===== config.mk =====
export PLATFORM = asap7
export DESIGN_NAME = multicycle_control
export DESIGN_NICKNAME = d
export VERILOG_FILES = /design/src/rtl/multicycle_control.sv
export SDC_FILE = /design/constraint.sdc
export NUM_CORES = 1
export LEC_CHECK = 0
export ABC_AREA = 1
export ABC_CLOCK_PERIOD_IN_PS = 430
export BUFFER_PORTS_ARGS = -buffer_cell BUFx2_ASAP7_75t_R
export CORE_AREA = 1.5 1.5 7.7 9.4
export CORNER = BC
export CTS_CLUSTER_DIAMETER = 8
export DETAILED_ROUTE_END_ITERATION = 10
export DIE_AREA = 0 0 9.2 10.9
export PLACE_DENSITY_LB_ADDON = 0.05
export SETUP_SLACK_MARGIN = 2.0
export SLEW_MARGIN = 10
export SYNTH_ARGS = -nofsm -noshare
export SYNTH_HDL_FRONTEND = slang
export SYNTH_SLANG_ARGS = --single-unit

===== constraint.sdc =====
# times in ps, capacitances in fF
create_clock -name clk -period 430 [get_ports clk]
set_clock_uncertainty 20 [all_clocks]
set_input_delay 64.5 -clock clk [delete_from_list [all_inputs] [get_ports clk]]
set_output_delay 64.5 -clock clk [all_outputs]
set_load 2 [all_outputs]

===== src/rtl/multicycle_control.sv =====
// Multicycle controller: fetch/decode/execute FSM emitting datapath controls.
// Ports: clk, reset (async low), instruction/instrValid/zero/memReady in; control strobes and trap out.
module multicycle_control #(
  parameter int TIMEOUT = 255
) (
  input  logic        clk,
  input  logic        reset,
  input  logic [31:0] instruction,
  input  logic        instrValid,
  input  logic        zero,
  input  logic        memReady,
  output logic        irWrite,
  output logic        pcWrite,
  output logic        regWrite,
  output logic        regDst,
  output logic        memRead,
  output logic        memWrite,
  output logic        memToReg,
  output logic        aluSrc,
  output logic [3:0]  aluControl,
  output logic        jump,
  output logic        branchMuxSelect,
  output logic        jalSelect,
  output logic        jalSelect2,
  output logic        jrSelect,
  output logic        trap
);

  localparam int CW = (TIMEOUT < 2) ? 1 : $clog2(TIMEOUT + 1);
  localparam logic [CW-1:0] LAST = CW'(TIMEOUT - 1);

  localparam logic [3:0] ALU_AND = 4'b0000;
  localparam logic [3:0] ALU_OR  = 4'b0001;
  localparam logic [3:0] ALU_ADD = 4'b0010;
  localparam logic [3:0] ALU_SUB = 4'b0110;
  localparam logic [3:0] ALU_SLT = 4'b0111;

  localparam logic [4:0] OP_R    = 5'b00000;
  localparam logic [4:0] OP_J    = 5'b00001;
  localparam logic [4:0] OP_JAL  = 5'b00010;
  localparam logic [4:0] OP_BEQ  = 5'b00011;
  localparam logic [4:0] OP_BNE  = 5'b00100;
  localparam logic [4:0] OP_ADDI = 5'b00101;
  localparam logic [4:0] OP_LW   = 5'b00110;
  localparam logic [4:0] OP_SW   = 5'b00111;

  localparam logic [5:0] FN_ADD = 6'b100000;
  localparam logic [5:0] FN_SUB = 6'b100010;
  localparam logic [5:0] FN_AND = 6'b100100;
  localparam logic [5:0] FN_OR  = 6'b100101;
  localparam logic [5:0] FN_SLT = 6'b101010;
  localparam logic [5:0] FN_JR  = 6'b001000;

  typedef enum logic [2:0] {
    FETCH,
    DECODE,
    EXEC,
    MEMWAIT,
    WB,
    BRANCH,
    JUMP,
    TRAP
  } state_t;

  state_t         state;
  logic [4:0]     opR;
  logic [5:0]     fnR;
  logic [CW-1:0]  cnt;

  // Only opcode and funct matter to the controller.
  logic unusedBits;
  assign unusedBits = ^instruction[26:6];

  logic isR, fnAdd, fnSub, fnAnd, fnOr, fnSlt;
  logic isAluR, isJr, isJ, isJal, isBeq, isBne;
  logic isAddi, isLw, isSw, legal;
  logic toExec, toBranch;

  assign isR    = (opR == OP_R);
  assign fnAdd  = isR && (fnR == FN_ADD);
  assign fnSub  = isR && (fnR == FN_SUB);
  assign fnAnd  = isR && (fnR == FN_AND);
  assign fnOr   = isR && (fnR == FN_OR);
  assign fnSlt  = isR && (fnR == FN_SLT);
  assign isAluR = fnAdd | fnSub | fnAnd | fnOr | fnSlt;
  assign isJr   = isR && (fnR == FN_JR);
  assign isJ    = (opR == OP_J);
  assign isJal  = (opR == OP_JAL);
  assign isBeq  = (opR == OP_BEQ);
  assign isBne  = (opR == OP_BNE);
  assign isAddi = (opR == OP_ADDI);
  assign isLw   = (opR == OP_LW);
  assign isSw   = (opR == OP_SW);

  assign toExec   = isAluR | isAddi | isLw | isSw;
  assign toBranch = isBeq | isBne;
  assign legal    = toExec | toBranch | isJ | isJal | isJr;

  logic [3:0] rAluCtl;
  always_comb begin
    rAluCtl = ALU_ADD;
    unique case (1'b1)
      fnAdd:   rAluCtl = ALU_ADD;
      fnSub:   rAluCtl = ALU_SUB;
      fnAnd:   rAluCtl = ALU_AND;
      fnOr:    rAluCtl = ALU_OR;
      fnSlt:   rAluCtl = ALU_SLT;
      default: rAluCtl = ALU_ADD;
    endcase
  end

  logic [3:0] execAlu;
  assign execAlu = isAluR ? rAluCtl : ALU_ADD;

  always_ff @(posedge clk or negedge reset) begin
    if (!reset) begin
      state <= FETCH;
      opR   <= '0;
      fnR   <= '0;
      cnt   <= '0;
    end else begin
      case (state)
        FETCH: begin
          if (instrValid) begin
            opR   <= instruction[31:27];
            fnR   <= instruction[5:0];
            state <= DECODE;
          end
        end
        DECODE: begin
          if (!legal)        state <= TRAP;
          else if (toExec)   state <= EXEC;
          else if (toBranch) state <= BRANCH;
          else               state <= JUMP;
        end
        EXEC: begin
          cnt   <= '0;
          state <= (isLw | isSw) ? MEMWAIT : WB;
        end
        MEMWAIT: begin
          // A ready in the final allowed cycle still completes.
          if (memReady)         state <= isLw ? WB : FETCH;
          else if (cnt == LAST) state <= TRAP;
          else                  cnt   <= cnt + 1'b1;
        end
        WB:     state <= FETCH;
        BRANCH: state <= FETCH;
        JUMP:   state <= FETCH;
        TRAP:   state <= TRAP;
      endcase
    end
  end

  always_comb begin
    irWrite         = 1'b0;
    pcWrite         = 1'b0;
    regWrite        = 1'b0;
    regDst          = 1'b0;
    memRead         = 1'b0;
    memWrite        = 1'b0;
    memToReg        = 1'b0;
    aluSrc          = 1'b0;
    aluControl      = 4'b0000;
    jump            = 1'b0;
    branchMuxSelect = 1'b0;
    jalSelect       = 1'b0;
    jalSelect2      = 1'b0;
    jrSelect        = 1'b0;
    trap            = 1'b0;
    case (state)
      FETCH: begin
        // Gated by reset so nothing strobes while reset is held.
        irWrite = instrValid & reset;
      end
      DECODE: begin
      end
      EXEC: begin
        aluControl = execAlu;
        aluSrc     = isAddi | isLw | isSw;
      end
      MEMWAIT: begin
        memRead  = isLw;
        memWrite = isSw;
        pcWrite  = isSw & memReady;
      end
      WB: begin
        regWrite = 1'b1;
        pcWrite  = 1'b1;
        regDst   = isAluR;
        memToReg = isLw;
        // The ALU result is still the write-back source here.
        if (!isLw) begin
          aluControl = execAlu;
          aluSrc     = isAddi;
        end
      end
      BRANCH: begin
        aluControl      = ALU_SUB;
        pcWrite         = 1'b1;
        branchMuxSelect = (isBeq & zero) | (isBne & ~zero);
      end
      JUMP: begin
        pcWrite    = 1'b1;
        jump       = isJ | isJal;
        jalSelect  = isJal;
        jalSelect2 = isJal;
        regWrite   = isJal;
        jrSelect   = isJr;
      end
      TRAP: begin
        trap = 1'b1;
      end
    endcase
  end

endmodule


==> results of run 1 <==
==> state kept, by name, indices dropped and copies added, names as in the netlist <==
register,cells
fnR,6
cnt,8
opR,5
state,3
==> synthesized netlist by cell type, types with 3 or more instances <==
master,number
AND2x2_ASAP7_75t_R,12
AND3x1_ASAP7_75t_R,25
AO21x1_ASAP7_75t_R,23
AO21x2_ASAP7_75t_R,4
AOI21x1_ASAP7_75t_R,7
BUFx2_ASAP7_75t_R,5
DFFASRHQNx1_ASAP7_75t_R,22
INVx1_ASAP7_75t_R,30
INVx2_ASAP7_75t_R,3
INVx4_ASAP7_75t_R,3
NAND2x1_ASAP7_75t_R,22
NAND3x1_ASAP7_75t_R,6
NOR2x1_ASAP7_75t_R,22
NOR3x1_ASAP7_75t_R,3
OA21x2_ASAP7_75t_R,7
OAI21x1_ASAP7_75t_R,3
XOR2x2_ASAP7_75t_R,3
==> power groups by stage <==
stage | Clock, W | Combinational, W | Sequential, W
after floorplan | 0 | 0.00000308 | 0.0000516
after global placement | 0 | 0.00000763 | 0.0000516
final | 0.0000441 | 0.00000772 | 0.0000499
after CTS | 0.0000455 | 0.00000767 | 0.0000499
after global routing | 0.0000467 | 0.00000820 | 0.0000499
after detailed placement | 0 | 0.00000767 | 0.0000516
==> worst paths after layout <==
path | end | depth (start not counted) | slack (ps) | start
max | aluControl[0] | 8 | 114 | opR[1]
min | cnt[5] | 1 | 16 | reset
max reg2reg | fnR[4] | 4 | 198 | state[2]
min reg2reg | cnt[3] | 2 | 33 | cnt[3]
max in group asynchronous | fnR[1] | 1 | 358 | reset
min in group clk | fnR[4] | 2 | 21 | instruction[4]
==> metal layers <==
metal | vias up | part of all wire | global-route usage
M1 | 755 | - | -
M2 | 996 | 0.35 | 0.105
M3 | 75 | 0.53 | 0.131
M4 | 18 | 0.079 | 0.0176
M5 | 0 | 0.034 | 0.0192
M6 | 0 | 0 | 0
M7 | - | 0 | 0
==> cell type report <==
class	instances	share of cell area
tie cells	23	0.0339
clock buffers	4	0.0133
repair buffers	32	0.0786
multi-input cells	145	0.479
well taps	56	0.0550
inverters	36	0.0589
flip-flops and latches	22	0.281
==> worst max-delay path, stage by stage, from the launching register on <==
cell,delay [ps]
DFFASRHQNx1_ASAP7_75t_R,64
NAND3x1_ASAP7_75t_R,28
NOR2x2_ASAP7_75t_R,22
NAND2x1_ASAP7_75t_R,12
INVx1_ASAP7_75t_R,10
AND3x1_ASAP7_75t_R,13
AO21x1_ASAP7_75t_R,15
AND2x2_ASAP7_75t_R,14
BUFx2_ASAP7_75t_R,15
==> logic make-up (layout without fill, tap and decap cells) <==
family                    after synthesis  in the layout  share of synthesized area
AOI/OAI and AO/OA                      46             46                      0.183
DFF                                    22             22                      0.335
buffers and inverters                  42             72                     0.0886
xor gates and xnor gates                3              3                     0.0194
and+or+nand+nor                        96             96                      0.370
other                                   2             23                    0.00352
==> per-stage QoR <==
step                      instance area [um2]  utilization  cells  total power [W]  setup slack, ps
final                                    29.7        0.638    318         0.000102              114
after global placement                   29.3        0.629    314        0.0000592              158
after detailed placement                 29.3        0.629    314        0.0000593              157
after global routing                     29.7        0.638    318         0.000105              106
after CTS                                29.7        0.638    318         0.000103              113
after floorplan                          25.8            -    232        0.0000547              183
==> impl.org, run 1 <==
** Route
- Vias per inst :: 5.80
- Total length of routed M3 wires :: 248 um
- After detailed routing, the M4 layer carries 37 um of wire.
- After detailed routing, the number of remaining DRC violations is 0.
- First-pass iteration count of the detailed router :: 2
- Initial DRC Count :: 23
- After detailed routing, the average wire length per cell comes to 1.47 um.
- Summing over every cut layer, the via total after detailed routing is 1844.
- M2 wire length :: 163 um
- Wire length reported by the detailed router :: 466 um
- The detail route stage leaves a number of antenna-violating nets equal to 0.

** Setup path
- Signal arrival time at the worst endpoint :: 232 ps
- The worst setup path is launched from a flop.
- Along the worst path, the maximum fanout reaches 7.
- STA classifies the critical path endpoint as an output port.
- By startpoint and endpoint, the worst setup path is classified as flop to output port.
- Required @ worst endpoint :: 346 ps

** Layout
- Top library cells by usage in the layout, fill and taps aside :: 35 x BUFx2_ASAP7_75t_R, 30 x INVx1_ASAP7_75t_R, 25 x AND3x1_ASAP7_75t_R
- Number of antenna cells inserted :: 0
- Across the whole layout, storage elements account for 8.34 um2.
- Number of fill cells :: 319
- Nets :: 300
- From synthesis to final layout, the design area changed by 19.4%.
- Footprint of the multi-input gates :: 14.2 um2
- Of the cells placed in the final design, the portion with a size suffix greater than 1 is 0.279.
- Leaving out fill and tap cells, the most frequent cell in the layout is BUFx2_ASAP7_75t_R.

** Synthesis
- Ys async rst share :: 1.00
- YS warnings :: 1
- Counting flops and latches in the post-synthesis netlist gives 22.
- A synthesized cell averages 0.118 um2.
- The share of the Yosys chip area taken by registers is 0.335.
- Yosys cell types :: 28
- Area contributors post-synth :: DFFASRHQNx1_ASAP7_75t_R 34%, AND3x1_ASAP7_75t_R 8.8%, AO21x1_ASAP7_75t_R 8.1%
- Cell type with the largest total area after synthesis :: DFFASRHQNx1_ASAP7_75t_R
- Cell count after synthesis :: 211
- Post-synthesis instance area :: 24.9 um2
- Main synth FF type :: DFFASRHQNx1_ASAP7_75t_R
- Of the post-synthesis cell area, the dominant cell type holds 0.335.

** Power and ir drop
- The worst-case IR drop observed on VDD is 0.965 mV.
- Net switching component of the power :: 0.0000292 W
- For this design the static power due to leakage is 17.5 nW.
- Clock power frac :: 0.433
- The share of total power dissipated in sequential elements is 0.491.
- For this design the ratio of total power to cell area is 3430 mW/mm2.
- Internal power comes to 0.0000724 W.
- Of the total power, the share spent switching nets is 0.287.
- Combinational cell fraction of total power :: 0.076

** Die
- The initial utilization of the core area, before any placement, comes to 0.534.
- After floorplanning, the core was divided into 28 placement rows.
- 55 I/O pins were placed.
- Horizontal die dimension :: 9.20 um
- The floorplan step defined a core boundary enclosing 46.5 um2.
- Die area :: 100 um2
- Die Span Y :: 10.9 um

** Clock tree
- Number of gates resized after cts :: 0
- Clock Latency Late Sink :: 35 ps
- H-tree lvl count :: 1
- Clock buffer depth :: 2
- TritonCTS clock tree :: done
- Post-CTS Hold Fix Bufs :: 0
- Clock Sinks :: 22
- TritonCTS created 3 clock buffers.
- CTS root buf :: BUFx2_ASAP7_75t_R
- Clock transition at the register clock pins on the worst setup and hold paths after CTS :: 28 ps
- The number of setup buffers added after CTS is 0.

** Timing
- Setup violations remaining at the end of the flow were counted as 0.
- Final hold analysis gives a worst-case slack of 15.7 ps.
- The worst path in the final design needs a cycle of 316 ps, including I/O delays and setup.
- Worst slew slack as a fraction of its limit :: 0.753
- Final Slew Violations :: 0
- Worst-margin pin slew :: 79.2 ps
- The number of hold-slack violations in the final timing report was 0.
- Setup total negative slack on the finished layout was measured at 0 ps.
- Max Freq :: 3160 MHz
- Setup repair after global routing missed its margin :: no
- Final clock period utilization by the worst path :: 0.735

** Global routing
- Global-route wire length before repair :: 753 um
- Maximum number of pins on one net before global-route repair :: 24
- Global routing finished with a remaining overflow of 0.
- Overall track demand over capacity in global routing :: 0.0571
- The number of global-route vias before repair is 1758.

** Run status
- Run status :: finished clean

** Placement
- Count of buffers inserted at the top-level ports :: 32
- Hpwl dp :: 389 um
- GPL Wtd Cong :: 0.510

** Flow run
- Number of maximum-capacitance violations :: 0

** Min path
- Hold WC Path Type :: primary input to async pin
No activity file was read; power rests on OpenSTA's default activity.
==> run 2: changes to the inputs <==
--- a/config.mk
+++ b/config.mk
@@ -6,13 +6,13 @@
 export NUM_CORES = 1
 export LEC_CHECK = 0
 export ABC_AREA = 1
-export ABC_CLOCK_PERIOD_IN_PS = 430
+export ABC_CLOCK_PERIOD_IN_PS = 310
 export BUFFER_PORTS_ARGS = -buffer_cell BUFx2_ASAP7_75t_R
-export CORE_AREA = 1.5 1.5 7.7 9.4
+export CORE_AREA = 1.5 1.5 7.8 9.5
 export CORNER = BC
 export CTS_CLUSTER_DIAMETER = 8
 export DETAILED_ROUTE_END_ITERATION = 10
-export DIE_AREA = 0 0 9.2 10.9
+export DIE_AREA = 0 0 9.3 11
 export PLACE_DENSITY_LB_ADDON = 0.05
 export SETUP_SLACK_MARGIN = 2.0
 export SLEW_MARGIN = 10
==> constraint.sdc (replaced) <==
# times in ps, capacitances in fF
create_clock -name clk -period 310 [get_ports clk]
set_clock_uncertainty 20 [all_clocks]
set_input_delay 46.5 -clock clk [delete_from_list [all_inputs] [get_ports clk]]
set_output_delay 46.5 -clock clk [all_outputs]
set_load 2 [all_outputs]
==> run 2 against run 1 <==
  * Worst setup slack got worse by 96 ps
  * Total power rose by 39%
  * Core utilization is 2.3 points lower
  * Critical endpoint unchanged
  * Global-route usage down 0.14 points
  * Worst hold slack worse by 7.9 ps
  * Critical path type unchanged
  * Register-to-register slack got worse by 120 ps
  * Highest routed layer unchanged
  * Count of clock-buffer cells in the layout did not move
  * First-iteration DRC count shrank 4.3%
  * Via count is 1.6% lower
  * Combinational power grew 48%
==> impl.org, run 2 (synthesis gave the netlist of run 1 again) <==
** Setup path
- Signal arrival time at the worst endpoint :: 225 ps (was 232 ps)
- Setup Crit Path Kind :: flop to output port (unchanged)
- The buffers plus inverters on the worst setup path is 2 (unchanged).
- The largest incremental delay on the critical path came to 61 ps (was 64 ps).
- Setup crit end kind :: output port (unchanged)
- Cell-by-cell listing of the critical path :: NAND3x1 -> NOR2x2 -> NAND2x1 -> INVx1 -> AND3x1 -> AO21x1 -> AND2x2 -> BUFx2 (unchanged)
- The critical path's slowest cell is DFFASRHQNx1_ASAP7_75t_R (unchanged).
- The top fanout value on the critical path is 7 (unchanged).
- The startpoint class of the critical path was a flop (unchanged).
- Required @ worst endpoint :: 244 ps (was 346 ps)
- Crit-path leading delay family :: simple AND/OR/NAND/NOR gates (unchanged)

** Layout
- The most common cell after layout, fill and taps aside is BUFx2_ASAP7_75t_R (unchanged).
- The fraction of final layout cells with drive strength greater than 1 is 0.292 (was 0.279).
- Top library cells by usage in the layout, fill and taps aside: 38 x BUFx2_ASAP7_75t_R, 30 x INVx1_ASAP7_75t_R, 25 x AND3x1_ASAP7_75t_R (was 35 x BUFx2_ASAP7_75t_R, 30 x INVx1_ASAP7_75t_R, 25 x AND3x1_ASAP7_75t_R).
- The largest register by flop count is cnt (unchanged).
- Registers with the most flip-flops: cnt x8, fnR x6, opR x5 (unchanged).
- Number of antenna cells inserted :: 0 (unchanged)
- Flip-flop count of the largest register, all copies and words added :: 8 (unchanged)
- The synthesis-to-finish area growth came to 21.2% (was 19.4%).
- The net total in the final layout is 305 (was 300).

** Min path
- The class of the tightest hold or removal check was primary input to flop (was primary input to async pin).

** Clock tree
- Clock transition at the register clock pins on the worst setup and hold paths after CTS :: 30 ps (was 28 ps)
- H-tree lvl count :: 1 (unchanged)
- Number of gates resized after cts :: 0 (unchanged)
- CTS root buf :: BUFx2_ASAP7_75t_R (unchanged)
- TritonCTS clock tree :: done (unchanged)
- CTS buffer count :: 3 (unchanged)
- Clock buffer depth :: 2 (unchanged)
- Clock Latency Late Sink :: 36 ps (was 35 ps)
- Clock Sinks :: 22 (unchanged)

** Global routing
- The number of global-route vias before repair was 1783 (was 1758).
- The global-route wire length before repair was 748 um (was 753 um).
- GRT Residual Overflow :: 0 (unchanged)
- Maximum number of pins on one net before global-route repair :: 24 (unchanged)
- The combined global-route utilization of all metal layers is 0.0557 (was 0.0571).

** Timing
- Setup repair after global routing missed its margin :: no (unchanged)
- Setup violation total in the final timing report :: 0 (unchanged)
- Setup TNS after final layout :: 0 ps (unchanged)
- Worst-margin pin slew :: 76.6 ps (was 79.2 ps)
- Time the worst path needs with I/O delays and setup :: 292 ps
- Final Slew Violations :: 0 (unchanged)
- Count of final hold-check violations :: 0 (unchanged)
- In the finished design, the share of the clock period the worst path needs comes to 0.942.
- The remaining max-slew budget at the tightest pin came to 0.761 (was 0.753).
- Fin worst setup slack :: 18.1 ps (was 114 ps)
- Max Freq :: 3430 MHz

** Die
- Die area :: 102 um2 (was 100 um2)
- Die Span Y :: 11 um (was 10.9 um)
- The number of standard-cell rows in the floorplan was 29 (was 28).
- Initial cell density of the core :: 0.507 (was 0.534)
- Number of top-level pins :: 55 (unchanged)
- Total core area :: 49.0 um2 (was 46.5 um2)
- Horizontal die dimension :: 9.30 um (was 9.20 um)

** Route
- # DRC :: 0 (unchanged)
- Wire length reported by the detailed router :: 455 um (was 466 um)
- The average routed wire per standard cell was 1.40 um (was 1.47 um).
- The detailed router's first-iteration violation count was 22 (was 23).
- The total via count after detailed routing is 1814 (was 1844).
- The wire length on M4 is 37 um (unchanged).
- The mean number of vias per cell was 5.58 (was 5.80).
- Number of nets with antenna violations after routing :: 0 (unchanged)
- The highest metal layer used by the detailed router is M5 (unchanged).
- The detailed-routing wirelength on M2 was 156 um (was 163 um).
- The number of iterations in the first detailed-routing pass came to 3 (was 2).
- The amount of wire on M3 after detailed routing came to 246 um (was 248 um).

** Power and ir drop
- LEAKAGE :: 17.9 nW (was 17.5 nW)
- The worst ir drop on vdd came to 1.37 mV (was 0.965 mV).
- The power density relative to cell area is 4700 mW/mm2 (was 3430 mW/mm2).

** Placement
- The placer congestion estimate is 0.520 (was 0.510).
- Hpwl dp :: 382 um (was 389 um)
- Count of buffers inserted at the top-level ports :: 32 (unchanged)
- Minimum setup slack after placement :: 53.8 ps (was 157 ps)

** Flow run
- The number of violations of the max-capacitance limit came to 0 (unchanged).

** Run status
- Run status :: finished clean (unchanged)
==> run 2: worst min-delay path, cell delays in order <==
cell and delay (ps):
BUFx2_ASAP7_75t_R 10, AND3x1_ASAP7_75t_R 11, AO21x1_ASAP7_75t_R 12
==> run 2: report_power, final <==
group | internal, W | switching (W)
clock network | 0.0000277 | 0.0000332
logic | 0.00000417 | 0.00000724
registers | 0.0000692 | 0
total | 0.000101 | 0.0000405
==> run 2: stage by stage <==
step	cell area [um2]	hold WS, ps	instances	total power, W	utilization
floorplan	25.8	9.60	232	0.0000758	-
detailed placement	29.3	31.2	316	0.0000822	0.598
global route	30.1	6.00	325	0.000148	0.614
global placement	29.3	31.3	316	0.0000821	0.598
finish	30.1	7.86	325	0.000142	0.614
CTS	29.8	1.30	321	0.000142	0.608
==> run 2: worst paths after layout <==
check | cells after the start | endpoint | startpoint | slack, ps
setup / recovery | 8 | aluControl[0] | opR[0] | 18
hold / removal | 3 | fnR[5] | instruction[5] | 8
setup reg to reg | 4 | fnR[4] | state[2] | 81
hold reg to reg | 2 | cnt[3] | cnt[3] | 32
max in group asynchronous | 2 | fnR[4] | reset | 245
min in group asynchronous | 2 | cnt[2] | reset | 8
==> run 2: timing repair <==
item,4_1_cts,5_1_grt
hold buffers,1,2
setup buffers,0,2
endpoints found under the setup margin,0,1
endpoints found under the hold margin,22,2
==> run 2: layout make-up <==
class	count	area (um2)
timing repair buffer	37	2.73
inverter	36	1.75
tap	58	1.69
fill	315	18.9
multi-input combinational	145	14.2
tie	23	1.01
sequential	22	8.34
clock buffer	4	0.394
==> run 2: metal layers <==
layer	track usage	vias to the layer above
M1	-	765
M7	0	-
M4	0.0209	18
M5	0.0186	0
M3	0.128	73
M2	0.100	958
M6	0	0
==> run 3: changes to the inputs <==
--- a/config.mk
+++ b/config.mk
@@ -5,14 +5,13 @@
 export SDC_FILE = /design/constraint.sdc
 export NUM_CORES = 1
 export LEC_CHECK = 0
-export ABC_AREA = 1
 export ABC_CLOCK_PERIOD_IN_PS = 310
 export BUFFER_PORTS_ARGS = -buffer_cell BUFx2_ASAP7_75t_R
-export CORE_AREA = 1.5 1.5 7.8 9.5
+export CORE_AREA = 1.5 1.5 7.6 9.2
 export CORNER = BC
 export CTS_CLUSTER_DIAMETER = 8
 export DETAILED_ROUTE_END_ITERATION = 10
-export DIE_AREA = 0 0 9.3 11
+export DIE_AREA = 0 0 9.1 10.7
 export PLACE_DENSITY_LB_ADDON = 0.05
 export SETUP_SLACK_MARGIN = 2.0
 export SLEW_MARGIN = 10
==> run 3 against run 2 <==
  * Via count is 2.1% lower
  * Synthesized cell count decreased by 16%
  * Sequential power rose to 2.9 times the previous value
  * Largest power group is now combinational logic
  * Worst setup slack got worse by 4.7 ps
  * Global-route usage up 0.54 points
  * Routed wire length up 3.7%
  * Sequential share of layout area up 1.5 points
  * Highest routed layer unchanged
  * Core utilization rose by 1.2 points
  * Area after synthesis fell by 8.9%
  * Cell count is 7.4% lower
  * Die area down 4.8%
  * Non-clock buffer count is 16 higher
==> impl.org, run 3 <==
** Placement
- Count of buffers inserted at the top-level ports :: 32 (unchanged)
- Number of placed instances, taps included :: 281 (was 316)
- The placer congestion estimate came to 0.521 (was 0.520).
- Hpwl dp :: 367 um (was 382 um)

** Setup path
- The arrival time of the worst setup path was 230 ps (was 225 ps).
- The internal reg-to-reg setup slack came to 77 ps (was 81 ps).
- R2R depth :: 5 (was 4)
- Category of the worst setup path launch point :: flop (unchanged)
- Setup crit end kind :: output port (unchanged)
- The startpoint of the most critical register-to-register path is state[1] (was state[2]).
- The critical path data required time was 244 ps (about the same).
- The end of the worst register-to-register path is cnt[1] (was fnR[4]).
- Setup Crit Path Kind :: flop to output port (unchanged)
- Maximum fanout encountered on the critical timing path :: 5 (was 7)

** Layout
- Nets :: 283 (was 305)
- The final core utilization was 0.626 (was 0.614).
- Flip-flop count of the largest register, all copies and words added :: 8 (unchanged)
- Number of antenna cells inserted :: 0 (unchanged)
- Largest Register :: cnt (unchanged)
- Final Instance Count excl. Fillers :: 301 (was 325)
- Layout overhead on the synthesized area :: 26.5% (was 21.2%)
- The fraction of final layout cells with drive strength greater than 1 came to 0.396 (was 0.292).
- Top library cells by usage in the layout, fill and taps aside :: 47 x BUFx2_ASAP7_75t_R, 22 x INVx1_ASAP7_75t_R, 22 x DFFASRHQNx1_ASAP7_75t_R, 22 x TIEHIx1_ASAP7_75t_R, 18 x AO21x1_ASAP7_75t_R (was 38 x BUFx2_ASAP7_75t_R, 30 x INVx1_ASAP7_75t_R, 25 x AND3x1_ASAP7_75t_R)
- Registers with the most flip-flops: cnt x8, fnR x6, opR x5 (unchanged).
- Leading cell type in the layout, fill and taps excluded :: BUFx2_ASAP7_75t_R (unchanged)

** Timing
- The post-layout minimum cycle time came to 297 ps (was 292 ps).
- Minimum hold slack :: 7.25 ps (was 7.86 ps)
- Setup repair after global routing missed its margin: no (unchanged).
- The number of hold-slack violations in the final timing report came to 0 (unchanged).
- Setup violation total in the final timing report :: 0 (unchanged)
- The setup TNS came to 0 ps (unchanged).
- Final clock period utilization by the worst path :: 0.957 (was 0.942)
- Worst-margin pin slew :: 72.5 ps (was 76.6 ps)
- Final Slew Violations :: 0 (unchanged)
- Max Freq :: 3370 MHz (was 3430 MHz)
- Worst slew slack as a fraction of its limit :: 0.773 (was 0.761)

** Synthesis
- Cell count after synthesis :: 178 (was 211)
- The share of Yosys cell area claimed by the top area cell type came to 0.368 (was 0.335).
- Ys async rst share :: 1.00 (unchanged)
- Synthesis-stage register bit count :: 22 (unchanged)
- The synthesis warning total came to 1 (unchanged).
- The main flop type after synthesis is DFFASRHQNx1_ASAP7_75t_R (unchanged).
- The summed instance area of the synthesized netlist came to 22.6 um2 (was 24.9 um2).
- Top post-synthesis cells by count: 22 x DFFASRHQNx1_ASAP7_75t_R, 22 x INVx1_ASAP7_75t_R, 18 x AO21x1_ASAP7_75t_R, 16 x AND3x1_ASAP7_75t_R, 16 x NOR2x1_ASAP7_75t_R (was 30 x INVx1_ASAP7_75t_R, 25 x AND3x1_ASAP7_75t_R, 23 x AO21x1_ASAP7_75t_R).
- Average cell area after synthesis :: 0.127 um2 (was 0.118 um2)
- The unique cell type count in the Yosys netlist is 33 (was 28).
- Cell type with the largest total area after synthesis :: DFFASRHQNx1_ASAP7_75t_R (unchanged)
- Fraction of the yosys area taken by sequential cells :: 0.368 (was 0.335)
- Area contributors post-synth :: DFFASRHQNx1_ASAP7_75t_R 37%, AO21x1_ASAP7_75t_R 7.0%, AND3x1_ASAP7_75t_R 6.2% (was DFFASRHQNx1_ASAP7_75t_R 34%, AND3x1_ASAP7_75t_R 8.8%, AO21x1_ASAP7_75t_R 8.1%)

** Route
- The amount of wire on M3 after detailed routing is 247 um (was 246 um).
- The total via count after detailed routing is 1775 (was 1814).
- The final antenna-violating net count came to 0 (unchanged).
- # DRC :: 0 (unchanged)
- Routed wirelength normalized by instance count :: 1.57 um (was 1.40 um)
- First-pass iteration count of the detailed router :: 2 (was 3)
- The detailed-routing wirelength on M2 came to 165 um (was 156 um).
- Total length of routed M4 wires :: 41 um (was 37 um)
- Wire length reported by the detailed router :: 472 um (was 455 um)
- The mean number of vias per cell is 5.90 (was 5.58).
- The detailed router's first-iteration violation count is 65 (was 22).

** Clock tree
- TritonCTS clock tree :: done (unchanged)
- The clock slew seen by the registers of the worst setup and hold paths came to 28 ps (was 30 ps).
- The CTS sink count was 22 (unchanged).
- The deepest clock path buffer count is 2 (unchanged).
- The number of buffers created by CTS is 3 (unchanged).
- Number of gates resized after cts :: 0 (unchanged)
- H-tree lvl count :: 1 (unchanged)
- The clock insertion delay at the later pin of the skew report came to 35 ps (was 36 ps).
- CTS root buf :: BUFx2_ASAP7_75t_R (unchanged)

** Global routing
- Overall track demand over capacity in global routing :: 0.0611 (was 0.0557)
- Global-route wire length before repair :: 755 um (was 748 um)
- Maximum number of pins on one net before global-route repair :: 24 (unchanged)
- The total overflow reported by the global router was 0 (unchanged).
- The number of global-route vias before repair came to 1713 (was 1783).

** Power and ir drop
- The leakage power of the design was 14.7 nW (was 17.9 nW).
- The worst ir drop on vdd was 3.19 mV (was 1.37 mV).
- Total design power :: 0.000660 W (was 0.000142 W)
- The power density relative to cell area was 23100 mW/mm2 (was 4700 mW/mm2).

** Die
- The effective utilization at floorplan was 0.495 (was 0.507).
- Number of top-level pins :: 55 (unchanged)
- Horizontal die dimension :: 9.10 um (was 9.30 um)
- The number of standard-cell rows in the floorplan was 28 (was 29).
- Die area :: 97.4 um2 (was 102 um2)
- The die height came to 10.7 um (was 11 um).
- The core region area is 45.7 um2 (was 49.0 um2).

** Run status
- Run status :: finished clean (unchanged)

** Min path
- Hold WC Path Type :: primary input to async pin (was primary input to flop)

** Flow run
- Number of maximum-capacitance violations :: 0 (unchanged)
-- run 3: cell types whose count changed in the layout (fill, tap and decap cells not counted), moves of 4 or more --
cell / delta
AND3x1_ASAP7_75t_R: -9
OA211x2_ASAP7_75t_R: +4
AO21x2_ASAP7_75t_R: -4
NOR2x1_ASAP7_75t_R: -6
NAND3x1_ASAP7_75t_R: -4
NAND2x1_ASAP7_75t_R: -18
AO21x1_ASAP7_75t_R: -5
BUFx3_ASAP7_75t_R: +7
OR3x1_ASAP7_75t_R: +4
BUFx2_ASAP7_75t_R: +9
INVx1_ASAP7_75t_R: -8
AND4x1_ASAP7_75t_R: +6
XNOR2x2_ASAP7_75t_R: +4
-- run 3: how the worst max path moves through the flow --
stage                start            end  depth (start not counted)
finish              opR[1]  aluControl[1]                          6
global route        opR[1]  aluControl[1]                          6
CTS                 opR[3]  aluControl[1]                          6
detailed placement  opR[3]  aluControl[1]                          6
global placement    opR[3]  aluControl[1]                          6
floorplan           opR[3]  aluControl[1]                          5
-- run 3: metal layers --
layer	part of all wire	GRT usage
M4	0.087	0.0214
M7	0	0
M5	0.036	0.0210
M6	0	0
M2	0.35	0.117
M3	0.52	0.136
-- run 3: final cells by class --
cell class	instances	area (um2)
Inverter	22	0.962
Sequential cell	22	8.34
Tie cell	23	1.01
Clock buffer	4	0.394
Fill cell	261	17.1
Timing Repair Buffer	53	3.99
Tap cell	56	1.63
Multi-Input combinational cell	121	12.3
-- run 3: critical path, cell delays in order (launching register included) --
cell and delay (ps):
DFFASRHQNx1_ASAP7_75t_R 56, AND5x2_ASAP7_75t_R 37, AND3x1_ASAP7_75t_R 22, AND5x1_ASAP7_75t_R 31, INVx1_ASAP7_75t_R 6, OA211x2_ASAP7_75t_R 26
BUFx2_ASAP7_75t_R 16
-- run 3: cells by family after synthesis --
group / after synthesis / synth area share
and+or+nand+nor: 78 / 0.334
buffers and inverters: 33 / 0.0844
AOI/OAI and AO/OA: 38 / 0.175
other: 2 / 0.00386
xor gates and xnor gates: 5 / 0.0354
DFF: 22 / 0.368
-- run 3: what timing repair did --
action                                 in CTS  in global routing
endpoints found under the hold margin      33                  0
setup endpoints to repair                   0                  1
hold buffers                               12                  0
setup buffers                               0                  4
-- run 3: power breakdown --
| group | total [W] | switching (W) | internal (W) |
|---|---|---|---|
| Clock | 0.0000611 | 0.0000333 | 0.0000277 |
| Sequential | 0.000202 | 0.0000481 | 0.000154 |
| Combinational | 0.000397 | 0.000200 | 0.000197 |
-- run 3: per-stage QoR --
step	cell area [um2]	setup slack (ps)
CTS	28.3	5.54
floorplan	23.6	69.4
global route	28.6	6.71
global placement	27.0	50.9
finish	28.6	13.4
detailed placement	27.0	49.5
